File: config.mk
export PLATFORM = asap7
export DESIGN_NAME = vram_arb
export DESIGN_NICKNAME = d
export VERILOG_FILES = /design/src/rtl/vram_pkg.sv /design/src/rtl/vram_arb.sv
export SDC_FILE = /design/constraint.sdc
export NUM_CORES = 1
export LEC_CHECK = 0
export ABC_CLOCK_PERIOD_IN_PS = 215
export BUFFER_PORTS_ARGS = -buffer_cell BUFx4_ASAP7_75t_R
export CAP_MARGIN = 20
export CORE_MARGIN = 1.5
export CORE_UTILIZATION = 45
export CORNER = TC
export CTS_CLUSTER_SIZE = 30
export DETAILED_ROUTE_END_ITERATION = 8
export PLACE_DENSITY = 0.82
export REMOVE_ABC_BUFFERS = 1
export SETUP_SLACK_MARGIN = 50.0
export SLEW_MARGIN = 20
export SYNTH_ARGS = -nofsm -noshare
export SYNTH_HDL_FRONTEND = slang
export SYNTH_SLANG_ARGS = --single-unit
File: constraint.sdc
# times in ps, capacitances in fF
create_clock -name clk -period 215 [get_ports clk]
set_clock_uncertainty 10 [all_clocks]
set_input_delay 10.75 -clock clk [delete_from_list [all_inputs] [get_ports clk]]
set_output_delay 10.75 -clock clk [all_outputs]
set_load 5 [all_outputs]
File: src/rtl/vram_pkg.sv
// Shared types for the VRAM arbiter: read-owner tag and the default starvation limit.
package vram_pkg;

    typedef enum logic [1:0] {
        OWN_NONE = 2'd0,
        OWN_DISP = 2'd1,
        OWN_CMD  = 2'd2
    } owner_t;

    localparam logic [3:0] STARVE_MAX_DEF = 4'd15;

endpackage

File: src/rtl/vram_arb.sv
// Two-port (display/command) arbiter in front of a single-port VRAM with registered grants.
// Optional macro VRAM_ARB_BLANK_GATE_EN adds a blank input that confines command grants to blanking.
module vram_arb
    import vram_pkg::*;
#(
    parameter int         ADDR_W     = 13,
    parameter int         DATA_W     = 8,
    parameter logic [3:0] STARVE_MAX = STARVE_MAX_DEF
) (
    input  logic              clk,
    input  logic              rst,
`ifdef VRAM_ARB_BLANK_GATE_EN
    input  logic              blank,
`endif
    input  logic              disp_req,
    input  logic [ADDR_W-1:0] disp_addr,
    output logic              disp_ack,
    output logic              disp_rvalid,
    output logic [DATA_W-1:0] disp_rdata,
    input  logic              cmd_req,
    input  logic              cmd_we,
    input  logic [ADDR_W-1:0] cmd_addr,
    input  logic [DATA_W-1:0] cmd_wdata,
    output logic              cmd_ack,
    output logic              cmd_rvalid,
    output logic [DATA_W-1:0] cmd_rdata,
    output logic              mem_en,
    output logic              mem_we,
    output logic [ADDR_W-1:0] mem_addr,
    output logic [DATA_W-1:0] mem_wdata,
    input  logic [DATA_W-1:0] mem_rdata
);

    logic       disp_eff;
    logic       cmd_eff;
    logic       cmd_allowed;
    logic       starve_hit;
    logic       grant_disp;
    logic       grant_cmd;
    logic [3:0] starve_cnt;
    logic [3:0] starve_nxt;
    owner_t     own1;
    owner_t     own2;
    owner_t     own1_nxt;

    // A request whose ack is currently high is the one just accepted; ignore it this cycle.
    always_comb begin
        disp_eff    = disp_req & ~disp_ack;
        cmd_eff     = cmd_req & ~cmd_ack;
`ifdef VRAM_ARB_BLANK_GATE_EN
        cmd_allowed = cmd_eff & blank;
        starve_hit  = blank & (starve_cnt == STARVE_MAX);
`else
        cmd_allowed = cmd_eff;
        starve_hit  = (starve_cnt == STARVE_MAX);
`endif
        grant_cmd   = cmd_allowed & (~disp_eff | starve_hit);
        grant_disp  = disp_eff & ~grant_cmd;

        starve_nxt = 4'd0;
        if (cmd_eff && !grant_cmd) begin
            starve_nxt = (starve_cnt < STARVE_MAX) ? starve_cnt + 4'd1 : starve_cnt;
        end

        own1_nxt = OWN_NONE;
        if (grant_disp) begin
            own1_nxt = OWN_DISP;
        end else if (grant_cmd && !cmd_we) begin
            own1_nxt = OWN_CMD;
        end
    end

    always_ff @(posedge clk or posedge rst) begin
        if (rst) begin
            disp_ack    <= 1'b0;
            cmd_ack     <= 1'b0;
            mem_en      <= 1'b0;
            mem_we      <= 1'b0;
            mem_addr    <= '0;
            mem_wdata   <= '0;
            starve_cnt  <= 4'd0;
            own1        <= OWN_NONE;
            own2        <= OWN_NONE;
            disp_rvalid <= 1'b0;
            cmd_rvalid  <= 1'b0;
            disp_rdata  <= '0;
            cmd_rdata   <= '0;
        end else begin
            disp_ack   <= grant_disp;
            cmd_ack    <= grant_cmd;
            mem_en     <= grant_disp | grant_cmd;
            mem_we     <= grant_cmd & cmd_we;
            starve_cnt <= starve_nxt;
            if (grant_disp) begin
                mem_addr <= disp_addr;
            end else if (grant_cmd) begin
                mem_addr  <= cmd_addr;
                mem_wdata <= cmd_wdata;
            end
            // RAM data is valid the cycle after own2 is loaded, so own2 steers capture.
            own1        <= own1_nxt;
            own2        <= own1;
            disp_rvalid <= (own2 == OWN_DISP);
            cmd_rvalid  <= (own2 == OWN_CMD);
            if (own2 == OWN_DISP) begin
                disp_rdata <= mem_rdata;
            end
            if (own2 == OWN_CMD) begin
                cmd_rdata <= mem_rdata;
            end
        end
    end

endmodule

File: asap7_excerpts/config.mk
# Some lines of asap7/config.mk
# The design's config.mk overrides what is set with ?=.
export DONT_USE_CELLS          = *x1p*_ASAP7* *xp*_ASAP7*
export DONT_USE_CELLS          += SDF* ICG*
export IO_PLACER_H             ?= M4
export IO_PLACER_V             ?= M5
export MIN_ROUTING_LAYER       ?= M2
export MIN_CLK_ROUTING_LAYER   ?= M4
export MAX_ROUTING_LAYER       ?= M7
File: asap7_excerpts/tech.lef
# Some lines of asap7/lef/asap7_tech_1x_201209.lef
LAYER M2
  TYPE ROUTING ;
  DIRECTION HORIZONTAL ;
  WIDTH 0.018 ;
  PITCH 0.045 0.036 ;
END M2
LAYER M3
  TYPE ROUTING ;
  DIRECTION VERTICAL ;
  PITCH 0.036 ;
  WIDTH 0.018 ;
END M3
LAYER M4
  TYPE ROUTING ;
  DIRECTION HORIZONTAL ;
  PITCH 0.048 ;
  WIDTH 0.024 ;
END M4
LAYER M5
  TYPE ROUTING ;
  DIRECTION VERTICAL ;
  PITCH 0.048 ;
  WIDTH 0.024 ;
END M5
LAYER M6
  TYPE ROUTING ;
  DIRECTION HORIZONTAL ;
  PITCH 0.064 ;
  WIDTH 0.032 ;
END M6
LAYER M7
  TYPE ROUTING ;
  DIRECTION VERTICAL ;
  PITCH 0.064 ;
  WIDTH 0.032 ;
  TYPE ROUTING ;
  DIRECTION VERTICAL ;
END M7
# Some lines of asap7/lef/asap7sc7p5t_28_R_1x_220121a.lef
SITE asap7sc7p5t
  CLASS CORE ;
  SIZE 0.054 BY 0.270 ;
END asap7sc7p5t
File: asap7_excerpts/setRC.tcl
# Some lines of asap7/setRC.tcl
# kohm/um and fF/um, for estimates until the routed wires are extracted.
set_layer_rc -layer M2 -resistance 4.62311E-02 -capacitance 1.84542E-01
set_layer_rc -layer M3 -resistance 3.63251E-02 -capacitance 1.53955E-01
set_layer_rc -layer M4 -resistance 2.03083E-02 -capacitance 1.89434E-01
set_layer_rc -layer M5 -resistance 1.93005E-02 -capacitance 1.71593E-01
set_layer_rc -layer M6 -resistance 1.18619E-02 -capacitance 1.76146E-01
set_layer_rc -layer M7 -resistance 1.25311E-02 -capacitance 1.47030E-01
set_wire_rc -signal -resistance 3.23151E-02 -capacitance 1.73323E-01
set_wire_rc -clock -resistance 5.13971E-02 -capacitance 1.44549E-01
File: asap7_excerpts/cells.lib
/* Parts of the Liberty data used for synthesis and timing (excerpt, values as in the source). It
   holds, for a selection of cell families, the type with the most total area after synthesis (run
   1). It also covers part of the worst setup path after layout (run 1). Some of that path's arcs
   have their delay table, with only the index points near the path's slews and loads. Where several
   tables fit an arc's edges, the slowest sets its delay; tables that set no delay on this path are
   left out. The other tables are samples, cut to their first index points. Units and nominal
   conditions, the same in each file, are given once. Other cells, attributes and tables are
   omitted. */
/* asap7/lib/NLDM/asap7sc7p5t_INVBUF_RVT_TT_nldm_220122.lib.gz */
library (asap7sc7p5t_INVBUF_RVT_TT_nldm_211120) {
  delay_model : table_lookup;
  capacitive_load_unit (1,ff);
  leakage_power_unit : "1pW";
  time_unit : "1ps";
  voltage_unit : "1V";
  nom_temperature : 25;
  nom_voltage : 0.7;
  operating_conditions (PVT_0P7V_25C) {
    process : 1;
    temperature : 25;
    voltage : 0.7;
  }
  lu_table_template (delay_template_7x7_x1) {
    variable_1 : input_net_transition;
    variable_2 : total_output_net_capacitance;
  }
  cell (BUFx6f_ASAP7_75t_R) {
    area : 0.1458;
    pin (Y) {
      direction : output;
      function : "A";
      timing () {
        related_pin : "A";
        timing_sense : positive_unate;
        timing_type : combinational;
        cell_rise (delay_template_7x7_x1) {
          index_1 ("10, 20, 40");
          index_2 ("2.88, 5.76, 11.52");
          values ( \
            "16.4199, 18.8364, 23.095", \
            "19.7255, 22.1322, 26.3731", \
            "24.7103, 27.1907, 31.4782" \
          );
        }
      }
    }
    pin (A) {
      direction : input;
      capacitance : 1.20287;
    }
  }
  cell (INVx1_ASAP7_75t_R) {
    area : 0.04374;
    leakage_power () {
      value : 51.1588;
    }
    pin (Y) {
      direction : output;
      function : "!A";
    }
    pin (A) {
      direction : input;
      capacitance : 0.619928;
    }
  }
}
/* asap7/lib/NLDM/asap7sc7p5t_OA_RVT_TT_nldm_211120.lib.gz */
library (asap7sc7p5t_OA_RVT_TT_nldm_211120) {
  lu_table_template (delay_template_7x7_x1) {
    variable_1 : input_net_transition;
    variable_2 : total_output_net_capacitance;
  }
  power_lut_template (power_template_7x7_x1) {
    variable_1 : input_transition_time;
    variable_2 : total_output_net_capacitance;
  }
  cell (OA222x2_ASAP7_75t_R) {
    area : 0.17496;
    leakage_power () {
      value : 208.511;
    }
    pin (Y) {
      direction : output;
      function : "(A1 * B1 * C1) + (A1 * B1 * C2) + (A1 * B2 * C1) + (A1 * B2 * C2) + (A2 * B1 * C1) + (A2 * B1 * C2) + (A2 * B2 * C1) + (A2 * B2 * C2)";
      timing () {
        related_pin : "B1";
        timing_sense : positive_unate;
        timing_type : combinational;
        when : "(!A1 * A2 * !B2 * !C1 * C2)";
        cell_rise (delay_template_7x7_x1) {
          index_1 ("20, 40");
          index_2 ("1.44, 2.88");
          values ( \
            "36.8332, 41.2648", \
            "41.4869, 45.8926" \
          );
        }
      }
      internal_power () {
        related_pin : "C2";
        when : "(!A1 * A2 * !B1 * B2 * !C1)";
        rise_power (power_template_7x7_x1) {
          index_1 ("5, 10, 20");
          index_2 ("1.44, 2.88, 5.76");
          values ( \
            "0.165789, 0.169317, 0.174558", \
            "0.16555, 0.168151, 0.173869", \
            "0.162143, 0.16522, 0.171243" \
          );
        }
      }
    }
    pin (A1) {
      direction : input;
      capacitance : 0.589071;
    }
    pin (A2) {
      direction : input;
      capacitance : 0.54543;
    }
    pin (B1) {
      direction : input;
      capacitance : 0.544597;
    }
    pin (B2) {
      direction : input;
      capacitance : 0.498912;
    }
    pin (C1) {
      direction : input;
      capacitance : 0.548482;
    }
    pin (C2) {
      direction : input;
      capacitance : 0.515187;
    }
  }
  cell (OAI21x1_ASAP7_75t_R) {
    area : 0.11664;
    pin (Y) {
      direction : output;
      function : "(!A1 * !A2) + (!B)";
      timing () {
        related_pin : "A2";
        timing_sense : negative_unate;
        timing_type : combinational;
        cell_rise (delay_template_7x7_x1) {
          index_1 ("10, 20, 40, 80");
          index_2 ("1.44, 2.88");
          values ( \
            "14.5349, 20.1832", \
            "17.2087, 22.8561", \
            "21.4119, 27.9083", \
            "27.3503, 35.5232" \
          );
        }
      }
    }
    pin (A1) {
      direction : input;
      capacitance : 1.1124;
    }
    pin (A2) {
      direction : input;
      capacitance : 0.952497;
    }
    pin (B) {
      direction : input;
      capacitance : 1.25069;
    }
  }
}
/* asap7/lib/NLDM/asap7sc7p5t_SEQ_RVT_TT_nldm_220123.lib */
library (asap7sc7p5t_SEQ_RVT_TT_nldm_220123) {
  lu_table_template (delay_template_7x7) {
    variable_1 : input_net_transition;
    variable_2 : total_output_net_capacitance;
  }
  power_lut_template (passive_power_template_7x1) {
    variable_1 : input_transition_time;
  }
  cell (DFFASRHQNx1_ASAP7_75t_R) {
    area : 0.37908;
    leakage_power () {
      value : 288.555;
    }
    pin (QN) {
      direction : output;
      function : "IQN";
      timing () {
        related_pin : "CLK";
        timing_sense : non_unate;
        timing_type : rising_edge;
        cell_fall (delay_template_7x7) {
          index_1 ("20, 40, 80, 160");
          index_2 ("0.72, 1.44, 2.88");
          values ( \
            "57.3852, 63.2169, 72.3062", \
            "63.0432, 68.8819, 77.9739", \
            "71.2421, 77.1001, 86.1947", \
            "82.509, 88.3227, 97.4044" \
          );
        }
      }
    }
    pin (CLK) {
      direction : input;
      capacitance : 0.462899;
      internal_power () {
        when : "(!D * !RESETN * !SETN * !QN)";
        rise_power (passive_power_template_7x1) {
          index_1 ("5, 10, 20");
          values ( \
            "0.267014, 0.264108, 0.259228" \
          );
        }
      }
    }
    pin (D) {
      direction : input;
      capacitance : 0.561679;
    }
    pin (RESETN) {
      direction : input;
      capacitance : 0.73979;
    }
    pin (SETN) {
      direction : input;
      capacitance : 1.07945;
    }
    ff (IQN,IQNN) {
      clear : "!SETN";
      clocked_on : "CLK";
      next_state : "!D";
      preset : "!RESETN";
    }
  }
}
/* asap7/lib/NLDM/asap7sc7p5t_SIMPLE_RVT_TT_nldm_211120.lib.gz */
library (asap7sc7p5t_SIMPLE_RVT_TT_nldm_211120) {
  lu_table_template (delay_template_7x7_x1) {
    variable_1 : input_net_transition;
    variable_2 : total_output_net_capacitance;
  }
  cell (OR3x1_ASAP7_75t_R) {
    area : 0.08748;
    leakage_power () {
      value : 98.7865;
    }
    pin (Y) {
      direction : output;
      function : "(A) + (B) + (C)";
    }
    pin (A) {
      direction : input;
      capacitance : 0.591509;
    }
    pin (B) {
      direction : input;
      capacitance : 0.553062;
    }
    pin (C) {
      direction : input;
      capacitance : 0.553348;
    }
  }
  cell (OR4x1_ASAP7_75t_R) {
    area : 0.10206;
    pin (Y) {
      direction : output;
      function : "(A) + (B) + (C) + (D)";
      timing () {
        related_pin : "B";
        timing_sense : positive_unate;
        timing_type : combinational;
        cell_fall (delay_template_7x7_x1) {
          index_1 ("10, 20, 40");
          index_2 ("2.88, 5.76");
          values ( \
            "46.0291, 57.0658", \
            "48.1986, 59.2439", \
            "52.866, 63.899" \
          );
        }
      }
    }
    pin (A) {
      direction : input;
      capacitance : 0.596175;
    }
    pin (B) {
      direction : input;
      capacitance : 0.551855;
    }
    pin (C) {
      direction : input;
      capacitance : 0.547777;
    }
    pin (D) {
      direction : input;
      capacitance : 0.567232;
    }
  }
}
# Cells and area after synthesis (run 1), for the excerpt's cell types
synth_cell_usage:
  columns: ["cell_type", "count", "total_area_um2"]
  rows:
  - ["DFFASRHQNx1", 50, 18.954]
  - ["OA222x2", 13, 2.274]
  - ["INVx1", 49, 2.143]
  - ["OR3x1", 17, 1.487]
  - ["OAI21x1", 2, 0.233]
  - ["BUFx6f", 1, 0.146]
  - ["OR4x1", 1, 0.102]
  - ["other types (14)", 54, 6.036]
  - ["total", 187, 31.376]

# Worst setup path after layout (run 1), arc by arc
# Loads are pin plus wire capacitance. Wire resistance can move a delay away from a plain table lookup.
layout_path_start:
  path_kind: "register -> register"
  launch_clock_arrival_ps: 59.9
layout_path_arcs:
  columns: ["cell_type", "arc", "edges", "input_wire_delay_ps", "in_slew_ps", "load_fF", "cell_delay_ps"]
  rows:
  - ["DFFASRHQNx1", "CLK->QN", "rise->fall", 0.0, 48.8, 1.79, 72.8]
  - ["OR4x1", "B->Y", "fall->fall", 0.3, 30.9, 3.05, 51.3]
  - ["OAI21x1", "A2->Y", "fall->rise", 0.3, 30.8, 1.68, 20.4]
  - ["BUFx6f", "A->Y", "rise->rise", 0.2, 25.0, 10.55, 26.6]
  - ["OA222x2", "B1->Y", "rise->rise", 1.0, 21.1, 1.60, 37.5]
layout_capture:
  arrival_time_ps: 270.6
  required_ps: 247.9
  path_slack_ps: -22.7

==> qor.csv, run 1 <==
stage;metric;value;unit
status;status;complete, but fails checks;
status;failing checks;setup timing;
worst_setup_path;CP endpoint kind;flip-flop;
synthesis;post-synth design cell area;31.4;um2
sta;headroom to the max-slew limit;0.786;
sta;Tcrit/Tclk final;1.11;
clocking;Root Buffer;BUFx2;
worst_setup_path;Critical Path Start Type;flip-flop;
worst_setup_path;WS Path Type;reg2reg;
synthesis;ys async rst share;1.00;
clocking;Sink Count;50;
sta;RSZ-0062 raised after global routing;yes;
route;Post-DRT Antenna Nets;0;
route;Vias/cell;6.46;
route;wire per inst;2.44;um
synthesis;Mapped Cells;187;
synthesis;most common flop cell mapped by yosys;DFFASRHQNx1;
clocking;H-tree levels;2;
place;Final GP Congestion;0.539;
finish;share of cells above drive strength 1;0.676;
floorplanning;Die ar.;129;um2
power;PwrDens;14100;mW/mm2
finish;Fillers;174;
worst_setup_path;crit path DAT;271;ps
sta;Pins Over Slew Limit;0;
finish;Area Growth Syn to Fin;93.5;%
global_routing;gr usage total;0.106;
route;DRT M2 WL;362;um
run;Max-Cap Viols;0;
sta;Hold Vio Cnt, Final;0;
sta;Setup Viol. Count Final;27;
route;M3 wire len;684;um
route;drt total wl;1.34;mm
floorplanning;Die Y;11.4;um
floorplanning;row cnt;30;
synthesis;Yosys cell types;21;
synthesis;Post-synth top cells;DFFASRHQNx1 (50), INVx1 (49), OR3x1 (17), OA21x2 (16), OA222x2 (13);
worst_setup_path;crit path max fanout;14;
finish;antenna cells;0;
floorplanning;core area;67.4;um2
clocking;Clock Latency Late Sink;60;ps
min_path;hold crit path type;in2reg;
sta;Fmax;4210;MHz
route;M4 wire length;237;um
synthesis;count leader, synth;DFFASRHQNx1;
clocking;CTS tree;built;
clocking;CTS clk-pin slew, worst paths;49;ps
synthesis;Synth Area per Inst;0.168;um2
route;1st-pass router iterations;6;
global_routing;grt total ovfl;0;
clocking;total CTS buffers;5;
place;DP Worst Slack;-8.65;ps
synthesis;Yosys reg bits;50;
synthesis;Ys Warns;1;
sta;Tightest Pin Transition;68.5;ps
synthesis;register area share after synthesis;0.604;
clocking;CTS Buffer Depth;2;
sta;Fin Setup TNS;-405;ps
power;Max VDD drop;0.00378;V
route;initial DRC count;115;
route;Residual DRC;0;
sta;Tmin final;238;ps
place;Port Buffers;89;
global_routing;largest net degree at the start of global routing;35;
global_routing;vias in the first global route;3119;
floorplanning;Initial Util;0.466;
power;LEAKAGE;51.3;nW
synthesis;Synth area leader;DFFASRHQNx1;
floorplanning;DIE WIDTH;11.4;um
synthesis;proportion of netlist area held by the largest area contributor;0.604;
route;via count;3552;
synthesis;synth top area cells;DFFASRHQNx1 (60%), OA222x2 (7.2%), INVx1 (6.8%);
sta;Worst Slack Setup Final;-22.7;ps
place;DP HPWL;588;um
global_routing;global-route wire length before repair;1.68;mm
finish;Layout Nets;537;
floorplanning;I/O Pins;90;
worst_setup_path;WP data required;248;ps
==> registers in the layout, indices dropped and copies added, names as in the netlist <==
register / count
cmd_ack: 1
cmd_rdata: 8
cmd_rvalid: 1
disp_rdata: 8
disp_rvalid: 1
mem_addr: 13
mem_en: 1
mem_wdata: 8
mem_we: 1
own1: 2
own2: 2
starve_cnt: 4
==> cells in the final DEF (no fill, tap or decap), drive strengths merged <==
master and n:
AO21 2, OA21 16, XOR2 1, INV 50, BUF 260, OAI21 2
AND2 5, AND5 4, OR3 17, OA222 13, AOI211 8, OR4 1
NAND2 2, NOR2 1, DFFASRHQN 50, AOI21 8, TIEHI 50
==> worst max-delay path, cell delays in order, from the launching register on <==
cell and delay [ps]:
DFFASRHQNx1 73, OR4x1 51, OAI21x1 20, BUFx6f 27, OA222x2 38
==> per-layer routing <==
layer,global-route usage,share of wire
M6,0,0
M5,0.0297,0.044
M3,0.222,0.51
M2,0.205,0.27
M7,0,0
M4,0.0632,0.18
==> repair_timing <==
action | CTS | global route
gates resized for setup | 99 | 33
gates cloned | 1 | 2
pin swaps | 22 | 13
endpoints found under the hold margin | 62 | 6
hold buffers | 93 | 6
setup endpoints to repair | 89 | 89
setup buffers | 25 | 20
==> logic make-up after synthesis <==
family	share of synthesized area
flip-flops	0.604
AND/OR/NAND/NOR	0.0869
XOR/XNOR	0.00511
other	0.00139
buffers and inverters	0.0901
AO/OA/AOI/OAI	0.212
==> worst paths after layout <==
kind,from,to,slack [ps],cells after the start
setup / recovery,starve_cnt[1]$_DFF_PP0_,mem_addr[10]$_DFFE_PP0P_,-23,4
hold / removal,cmd_addr[1],mem_addr[1]$_DFFE_PP0P_,1,4
setup reg to reg,starve_cnt[1]$_DFF_PP0_,mem_addr[10]$_DFFE_PP0P_,-23,4
hold reg to reg,own1[1]$_DFF_PP0_,own2[1]$_DFF_PP0_,41,1
max in group asynchronous,rst,cmd_rdata[0]$_DFFE_PP0P_,137,6
min in group asynchronous,rst,mem_addr[10]$_DFFE_PP0P_,18,6
==> area by class of cell <==
class / instances / area [um2] / area share
clock inverters: 1 / 0.0875 / 0.00144
clock buffers: 6 / 0.437 / 0.00720
well taps: 60 / 1.75 / 0.0288
flip-flops and latches: 50 / 19.0 / 0.312
tie cells: 50 / 2.19 / 0.0360
multi-input cells: 80 / 10.1 / 0.167
repair buffers: 254 / 24.6 / 0.405
inverters: 49 / 2.58 / 0.0425
==> where the power goes <==
group / switching, mW / total (mW) / internal (mW) / leakage, nW
clock network: 0.0897 / 0.120 / 0.0307 / 0.512
registers: 0.0258 / 0.305 / 0.279 / 8.98
logic: 0.199 / 0.433 / 0.234 / 41.9
==> stage by stage <==
stage | area (um2) | total power, mW | hold slack [ps] | std cells | utilization
detailed placement | 45.7 | 0.585 | 21.5 | 396 | 0.678
global placement | 45.7 | 0.581 | 21.4 | 396 | 0.678
floorplan | 32.8 | 0.465 | -2.16 | 228 | -
CTS | 57.7 | 0.793 | 0.604 | 522 | 0.857
global route | 60.7 | 0.876 | -1.61 | 550 | 0.901
finish | 60.7 | 0.858 | 1.33 | 550 | 0.901
No activity file was read; power rests on OpenSTA's default activity.
==> run 2: changes to the inputs <==
--- a/config.mk
+++ b/config.mk
@@ -9,11 +9,12 @@
 export BUFFER_PORTS_ARGS = -buffer_cell BUFx4_ASAP7_75t_R
 export CAP_MARGIN = 20
 export CORE_MARGIN = 1.5
-export CORE_UTILIZATION = 45
+export CORE_UTILIZATION = 47
 export CORNER = TC
+export CTS_BUF_LIST = BUFx4_ASAP7_75t_R
 export CTS_CLUSTER_SIZE = 30
 export DETAILED_ROUTE_END_ITERATION = 8
-export PLACE_DENSITY = 0.82
+export PLACE_DENSITY = 0.84
 export REMOVE_ABC_BUFFERS = 1
 export SETUP_SLACK_MARGIN = 50.0
 export SLEW_MARGIN = 20
==> qor.csv, run 2 (same netlist as run 1, synthesis figures left out) <==
stage;metric;value;unit
status;status;complete, but fails checks;
status;failing checks;setup timing;
power;Sw Share;0.367;
worst_setup_path;WP data required;263;ps
sta;Worst Slack Setup Final;-21.8;ps
global_routing;largest net degree at the start of global routing;51;
place;DP Worst Slack;-4.26;ps
sta;headroom to the max-slew limit;0.703;
worst_setup_path;Critical Path Start Type;flip-flop;
clocking;H-tree levels;2;
clocking;CTS Buffer Depth;2;
route;M3 wire len;698;um
finish;commonest non-fill, non-tap cell in the layout;BUFx2;
place;DP HPWL;555;um
worst_setup_path;CP endpoint kind;flip-flop;
route;drt total wl;1.38;mm
power;Net Switching;323;uW
global_routing;vias in the first global route;3134;
finish;commonest non-fill, non-tap cells in the layout;BUFx2 (86), BUFx3 (57), BUFx6f (54);
clocking;Sink Count;50;
finish;Area Growth Syn to Fin;92.1;%
sta;Hold Vio Cnt, Final;0;
route;Vias/cell;6.63;
finish;number of flip-flops in the largest register;13;
global_routing;global-route wire length before repair;1.75;mm
place;Final GP Congestion;0.543;
worst_setup_path;WS Path Type;reg2reg;
finish;antenna cells;0;
floorplanning;core area;63.8;um2
sta;Tightest Pin Transition;95.0;ps
min_path;hold crit path type;in2reg;
worst_setup_path;r2r setup slk;-22;ps
floorplanning;Die ar.;125;um2
route;1st-pass router iterations;4;
power;Max VDD drop;0.00457;V
worst_setup_path;crit path max fanout;5;
global_routing;gr usage total;0.112;
floorplanning;Die Y;11.2;um
worst_setup_path;Critical path buffers and inverters;1;
worst_setup_path;crit path DAT;285;ps
place;DP Area;45.6;um2
clocking;Root Buffer;BUFx4;
worst_setup_path;Crit path max-delay family;compound AO/OA/AOI/OAI gates;
power;PwrDens;14600;mW/mm2
route;Residual DRC;0;
power;Logic pwr share;0.488;
clocking;Clock Latency Late Sink;61;ps
finish;Top reg by flops;mem_addr;
finish;share of cells above drive strength 1;0.660;
floorplanning;Initial Util;0.491;
finish;Layout Nets;526;
route;Post-DRT Antenna Nets;0;
min_path;WHS Path Cells;5;
min_path;Hold Path Sink;mem_wdata[0]$_DFFE_PP0P_;
sta;RSZ-0062 raised after global routing;yes;
clocking;CTS tree;built;
route;DRT M2 WL;379;um
worst_setup_path;worst r2r src;starve_cnt[0]$_DFF_PP0_;
worst_setup_path;Worst Reg-to-Reg Cells;4;
power;LEAKAGE;51.5;nW
worst_setup_path;FF-to-FF End;mem_addr[7]$_DFFE_PP0P_;
clocking;total CTS buffers;5;
power;Clk pwr share;0.165;
route;wire per inst;2.57;um
power;Tot Pwr;882;uW
floorplanning;row cnt;29;
route;initial DRC count;146;
global_routing;grt total ovfl;0;
place;Port Buffers;89;
route;M4 wire length;254;um
worst_setup_path;CP cell instances;OR4x1 -> AO21x2 -> BUFx3 -> OA222x2;
power;Reg power frac;0.347;
run;Max-Cap Viols;0;
sta;Tmin final;237;ps
clocking;CTS clk-pin slew, worst paths;32;ps
floorplanning;DIE WIDTH;11.2;um
worst_setup_path;Largest stage delay, worst path;68;ps
worst_setup_path;CP max stage cell;DFFASRHQNx1;
sta;Pins Over Slew Limit;0;
min_path;HP Start;cmd_wdata[0];
sta;worst hold slack;0.773;ps
sta;Fmax;4220;MHz
sta;Tcrit/Tclk final;1.10;
floorplanning;I/O Pins;90;
route;via count;3568;
finish;design area;60.3;um2
sta;Setup Viol. Count Final;26;
power;Pint;559;uW
[run 2: cell types whose count changed in the layout (fill, tap and decap cells not counted), moves of 2 or more]
cell / delta
BUFx2: -19
BUFx4: +5
INVx1: +3
BUFx3: +2
[run 2: stage by stage]
stage,util,std cells,setup TNS (ps)
5_1_grt,0.944,538,-487
3_5_place_dp,0.714,394,-55.0
4_1_cts,0.894,512,-67.5
2_1_floorplan,-,228,-1646
3_3_place_gp,0.714,394,-23.8
6_report,0.944,538,-444
[run 2: worst min-delay path: stages]
cell      delay [ps]
BUFx2             15
BUFx4             24
BUFx2             19
AOI211x1          11
AOI21x1           10
[run 2: power by group through the flow]
stage	Clock (mW)	Combinational, mW	Sequential [mW]
final	0.145	0.431	0.306
after floorplan	0	0.161	0.304
after detailed placement	0	0.279	0.304
after global placement	0	0.277	0.303
after global routing	0.149	0.441	0.307
after CTS	0.137	0.382	0.297
[run 2: layout make-up]
| class | instances | area (um2) |
|---|---|---|
| Fill cell | 137 | 3.59 |
| Timing Repair Buffer | 244 | 24.1 |
| Multi-Input combinational cell | 79 | 10.1 |
| Tie cell | 50 | 2.19 |
| Inverter | 49 | 2.54 |
| Clock inverter | 3 | 0.219 |
| Sequential cell | 50 | 19.0 |
| Tap cell | 58 | 1.69 |
| Clock buffer | 5 | 0.510 |
[run 2: how the worst max path moves through the flow]
| stage | slack (ps) | startpoint | cells after the start | endpoint |
|---|---|---|---|---|
| after floorplan | -76 | starve_cnt[0]$_DFF_PP0_ | 4 | mem_we$_DFF_PP0_ |
| after global placement | -2 | starve_cnt[3]$_DFF_PP0_ | 4 | mem_wdata[6]$_DFFE_PP0P_ |
| after detailed placement | -4 | starve_cnt[3]$_DFF_PP0_ | 4 | mem_wdata[4]$_DFFE_PP0P_ |
| after CTS | -6 | starve_cnt[1]$_DFF_PP0_ | 4 | mem_addr[8]$_DFFE_PP0P_ |
| after global routing | -23 | starve_cnt[0]$_DFF_PP0_ | 4 | mem_addr[7]$_DFFE_PP0P_ |
| final | -22 | starve_cnt[0]$_DFF_PP0_ | 4 | mem_addr[7]$_DFFE_PP0P_ |
[run 2: what timing repair did]
item,in CTS,in global routing
endpoints found under the setup margin,89,89
pin swaps,21,13
hold endpoints to repair,95,1
cloned,0,3
setup buffers,25,22
gates resized for setup,99,32
hold buffers,85,1
[run 2: layer usage]
layer	share of wire	track usage	up-vias
M1	-	-	1163
M3	0.51	0.234	495
M2	0.27	0.226	1851
M5	0.036	0.0283	0
M4	0.18	0.0597	59
M6	0	0	0
M7	0	0	-
==> run 3: changes to the inputs <==
--- a/config.mk
+++ b/config.mk
@@ -5,7 +5,7 @@
 export SDC_FILE = /design/constraint.sdc
 export NUM_CORES = 1
 export LEC_CHECK = 0
-export ABC_CLOCK_PERIOD_IN_PS = 215
+export ABC_CLOCK_PERIOD_IN_PS = 210
 export BUFFER_PORTS_ARGS = -buffer_cell BUFx4_ASAP7_75t_R
 export CAP_MARGIN = 20
 export CORE_MARGIN = 1.5
==> constraint.sdc (replaced) <==
# times in ps, capacitances in fF
create_clock -name clk -period 210 [get_ports clk]
set_clock_uncertainty 10 [all_clocks]
set_input_delay 10.5 -clock clk [delete_from_list [all_inputs] [get_ports clk]]
set_output_delay 10.5 -clock clk [all_outputs]
set_load 5 [all_outputs]
==> qor.csv, run 3 (same netlist as run 1, synthesis figures left out) <==
stage;metric;value;unit
finish;commonest non-fill, non-tap cells in the layout;BUFx2 (84), BUFx6f (52), BUFx4 (51);
min_path;Hold Path Sink;mem_wdata[6]$_DFFE_PP0P_;
global_routing;global-route wire length before repair;1.69;mm
worst_setup_path;Largest stage delay, worst path;69;ps
sta;Setup Viol. Count Final;26;
global_routing;vias in the first global route;3055;
finish;commonest non-fill, non-tap cell in the layout;BUFx2;
floorplanning;Initial Util;0.491;
floorplanning;Die Y;11.2;um
worst_setup_path;worst r2r src;starve_cnt[1]$_DFF_PP0_;
floorplanning;I/O Pins;90;
sta;Tightest Pin Transition;86.1;ps
route;wire per inst;2.50;um
place;Final GP Congestion;0.535;
floorplanning;row cnt;29;
global_routing;gr usage total;0.110;
sta;RSZ-0062 raised after global routing;yes;
power;PwrDens;14800;mW/mm2
power;Sw Share;0.362;
worst_setup_path;CP cell instances;OR4x1 -> OAI21x1 -> BUFx6f -> OA222x2;
power;Max VDD drop;0.00413;V
global_routing;largest net degree at the start of global routing;51;
min_path;WHS Path Cells;5;
power;Logic pwr share;0.482;
place;Port Buffers;89;
clocking;CTS tree;built;
status;status;complete, but fails checks;
worst_setup_path;crit path max fanout;14;
sta;Tcrit/Tclk final;1.12;
clocking;CTS clk-pin slew, worst paths;30;ps
worst_setup_path;WP data required;242;ps
worst_setup_path;CP endpoint kind;flip-flop;
clocking;CTS Buffer Depth;2;
worst_setup_path;r2r setup slk;-25;ps
route;Residual DRC;0;
route;M3 wire len;635;um
power;Net Switching;315;uW
clocking;Root Buffer;BUFx4;
power;LEAKAGE;49.2;nW
place;DP HPWL;572;um
finish;Layout Nets;512;
clocking;Sink Count;50;
worst_setup_path;critical path launch point;starve_cnt[1]$_DFF_PP0_;
floorplanning;DIE WIDTH;11.2;um
floorplanning;core area;63.8;um2
route;M4 wire length;241;um
floorplanning;Die ar.;125;um2
sta;Tmin final;235;ps
clocking;Clock Latency Late Sink;60;ps
finish;number of flip-flops in the largest register;13;
route;1st-pass router iterations;4;
worst_setup_path;FF-to-FF End;mem_addr[11]$_DFFE_PP0P_;
sta;Fmax;4250;MHz
power;Pint;555;uW
power;Reg power frac;0.357;
worst_setup_path;WS Path Type;reg2reg;
route;via count;3500;
min_path;HP Start;cmd_wdata[6];
power;Tot Pwr;870;uW
finish;share of cells above drive strength 1;0.639;
global_routing;grt total ovfl;0;
finish;Final Util;0.920;
worst_setup_path;CP max stage cell;DFFASRHQNx1;
worst_setup_path;Critical Path Start Type;flip-flop;
status;failing checks;setup timing;
clocking;total CTS buffers;5;
route;Post-DRT Antenna Nets;0;
route;drt total wl;1.31;mm
sta;Pins Over Slew Limit;0;
min_path;hold crit path type;in2reg;
finish;Top reg by flops;mem_addr;
route;initial DRC count;94;
route;Vias/cell;6.69;
power;Clk pwr share;0.160;
worst_setup_path;Worst Reg-to-Reg Cells;4;
sta;headroom to the max-slew limit;0.731;
finish;Area Growth Syn to Fin;87.2;%
place;DP Worst Slack;-10.9;ps
finish;Fillers;169;
route;DRT M2 WL;383;um
clocking;H-tree levels;2;
sta;Hold Vio Cnt, Final;0;
worst_setup_path;crit path DAT;268;ps
sta;Worst Slack Setup Final;-25.5;ps
finish;antenna cells;0;
run;Max-Cap Viols;0;
## run 3: cell count changes in the layout (fill, tap and decap cells not counted)
| cell | delta |
|---|---|
| INVx1 | +5 |
| AND2x4 | -1 |
| INVx3 | +2 |
| BUFx6f | -2 |
| BUFx2 | -2 |
| AND2x2 | +1 |
| BUFx3 | -10 |
| INVx5 | -1 |
| INVx2 | -7 |
## run 3: repair_timing
action | in CTS | in global routing
pin swaps | 20 | 18
setup buffers | 24 | 11
cloned | 0 | 3
hold buffers | 84 | 0
gates resized for setup | 102 | 23
setup endpoints to repair | 89 | 89
hold endpoints to repair | 95 | 0
## run 3: how the worst max path moves through the flow
| stage | to | slack, ps |
|---|---|---|
| 6_report | mem_addr[11]$_DFFE_PP0P_ | -25 |
| 2_1_floorplan | mem_we$_DFF_PP0_ | -81 |
| 3_5_place_dp | mem_wdata[6]$_DFFE_PP0P_ | -11 |
| 5_1_grt | mem_addr[11]$_DFFE_PP0P_ | -27 |
| 4_1_cts | mem_addr[9]$_DFFE_PP0P_ | -11 |
| 3_3_place_gp | mem_wdata[4]$_DFFE_PP0P_ | -7 |
## run 3: critical path: cells and delay by family (launching register included)
kind | cells | cell delay, ps
flip-flops | 1 | 69
AND/OR/NAND/NOR | 1 | 51
buffers and inverters | 1 | 26
AO/OA/AOI/OAI | 2 | 58
## run 3: power groups by stage
stage	registers [mW]	clock network, mW	logic (mW)
2_1_floorplan	0.311	0	0.165
3_3_place_gp	0.311	0	0.284
3_5_place_dp	0.311	0	0.287
4_1_cts	0.305	0.132	0.389
5_1_grt	0.312	0.145	0.432
6_report	0.311	0.139	0.420
## run 3: through the flow
step	TNS [ps]	area, um2	hold slack [ps]	instances
after detailed placement	-178	45.6	22.3	394
after global routing	-573	58.7	2.22	523
final	-511	58.7	1.17	523
after floorplan	-1829	32.8	-2.41	228
after CTS	-185	56.8	0.726	509
after global placement	-124	45.6	21.1	394
## run 3: final cells by class
class,count,area [um2],share of cell area
clock buffers,5,0.510,0.00869
clock inverters,2,0.131,0.00223
inverters,49,2.48,0.0422
multi-input cells,79,10.0,0.171
flip-flops and latches,50,19.0,0.323
well taps,58,1.69,0.0288
tie cells,50,2.19,0.0372
repair buffers,230,22.8,0.388
## run 3: per-layer routing
layer | GRT usage | part of all wire | up-vias
M1 | - | - | 1134
M2 | 0.233 | 0.29 | 1857
M3 | 0.212 | 0.48 | 458
M4 | 0.0620 | 0.18 | 51
M5 | 0.0367 | 0.037 | 0
M6 | 0 | 0 | 0
M7 | 0 | 0 | -
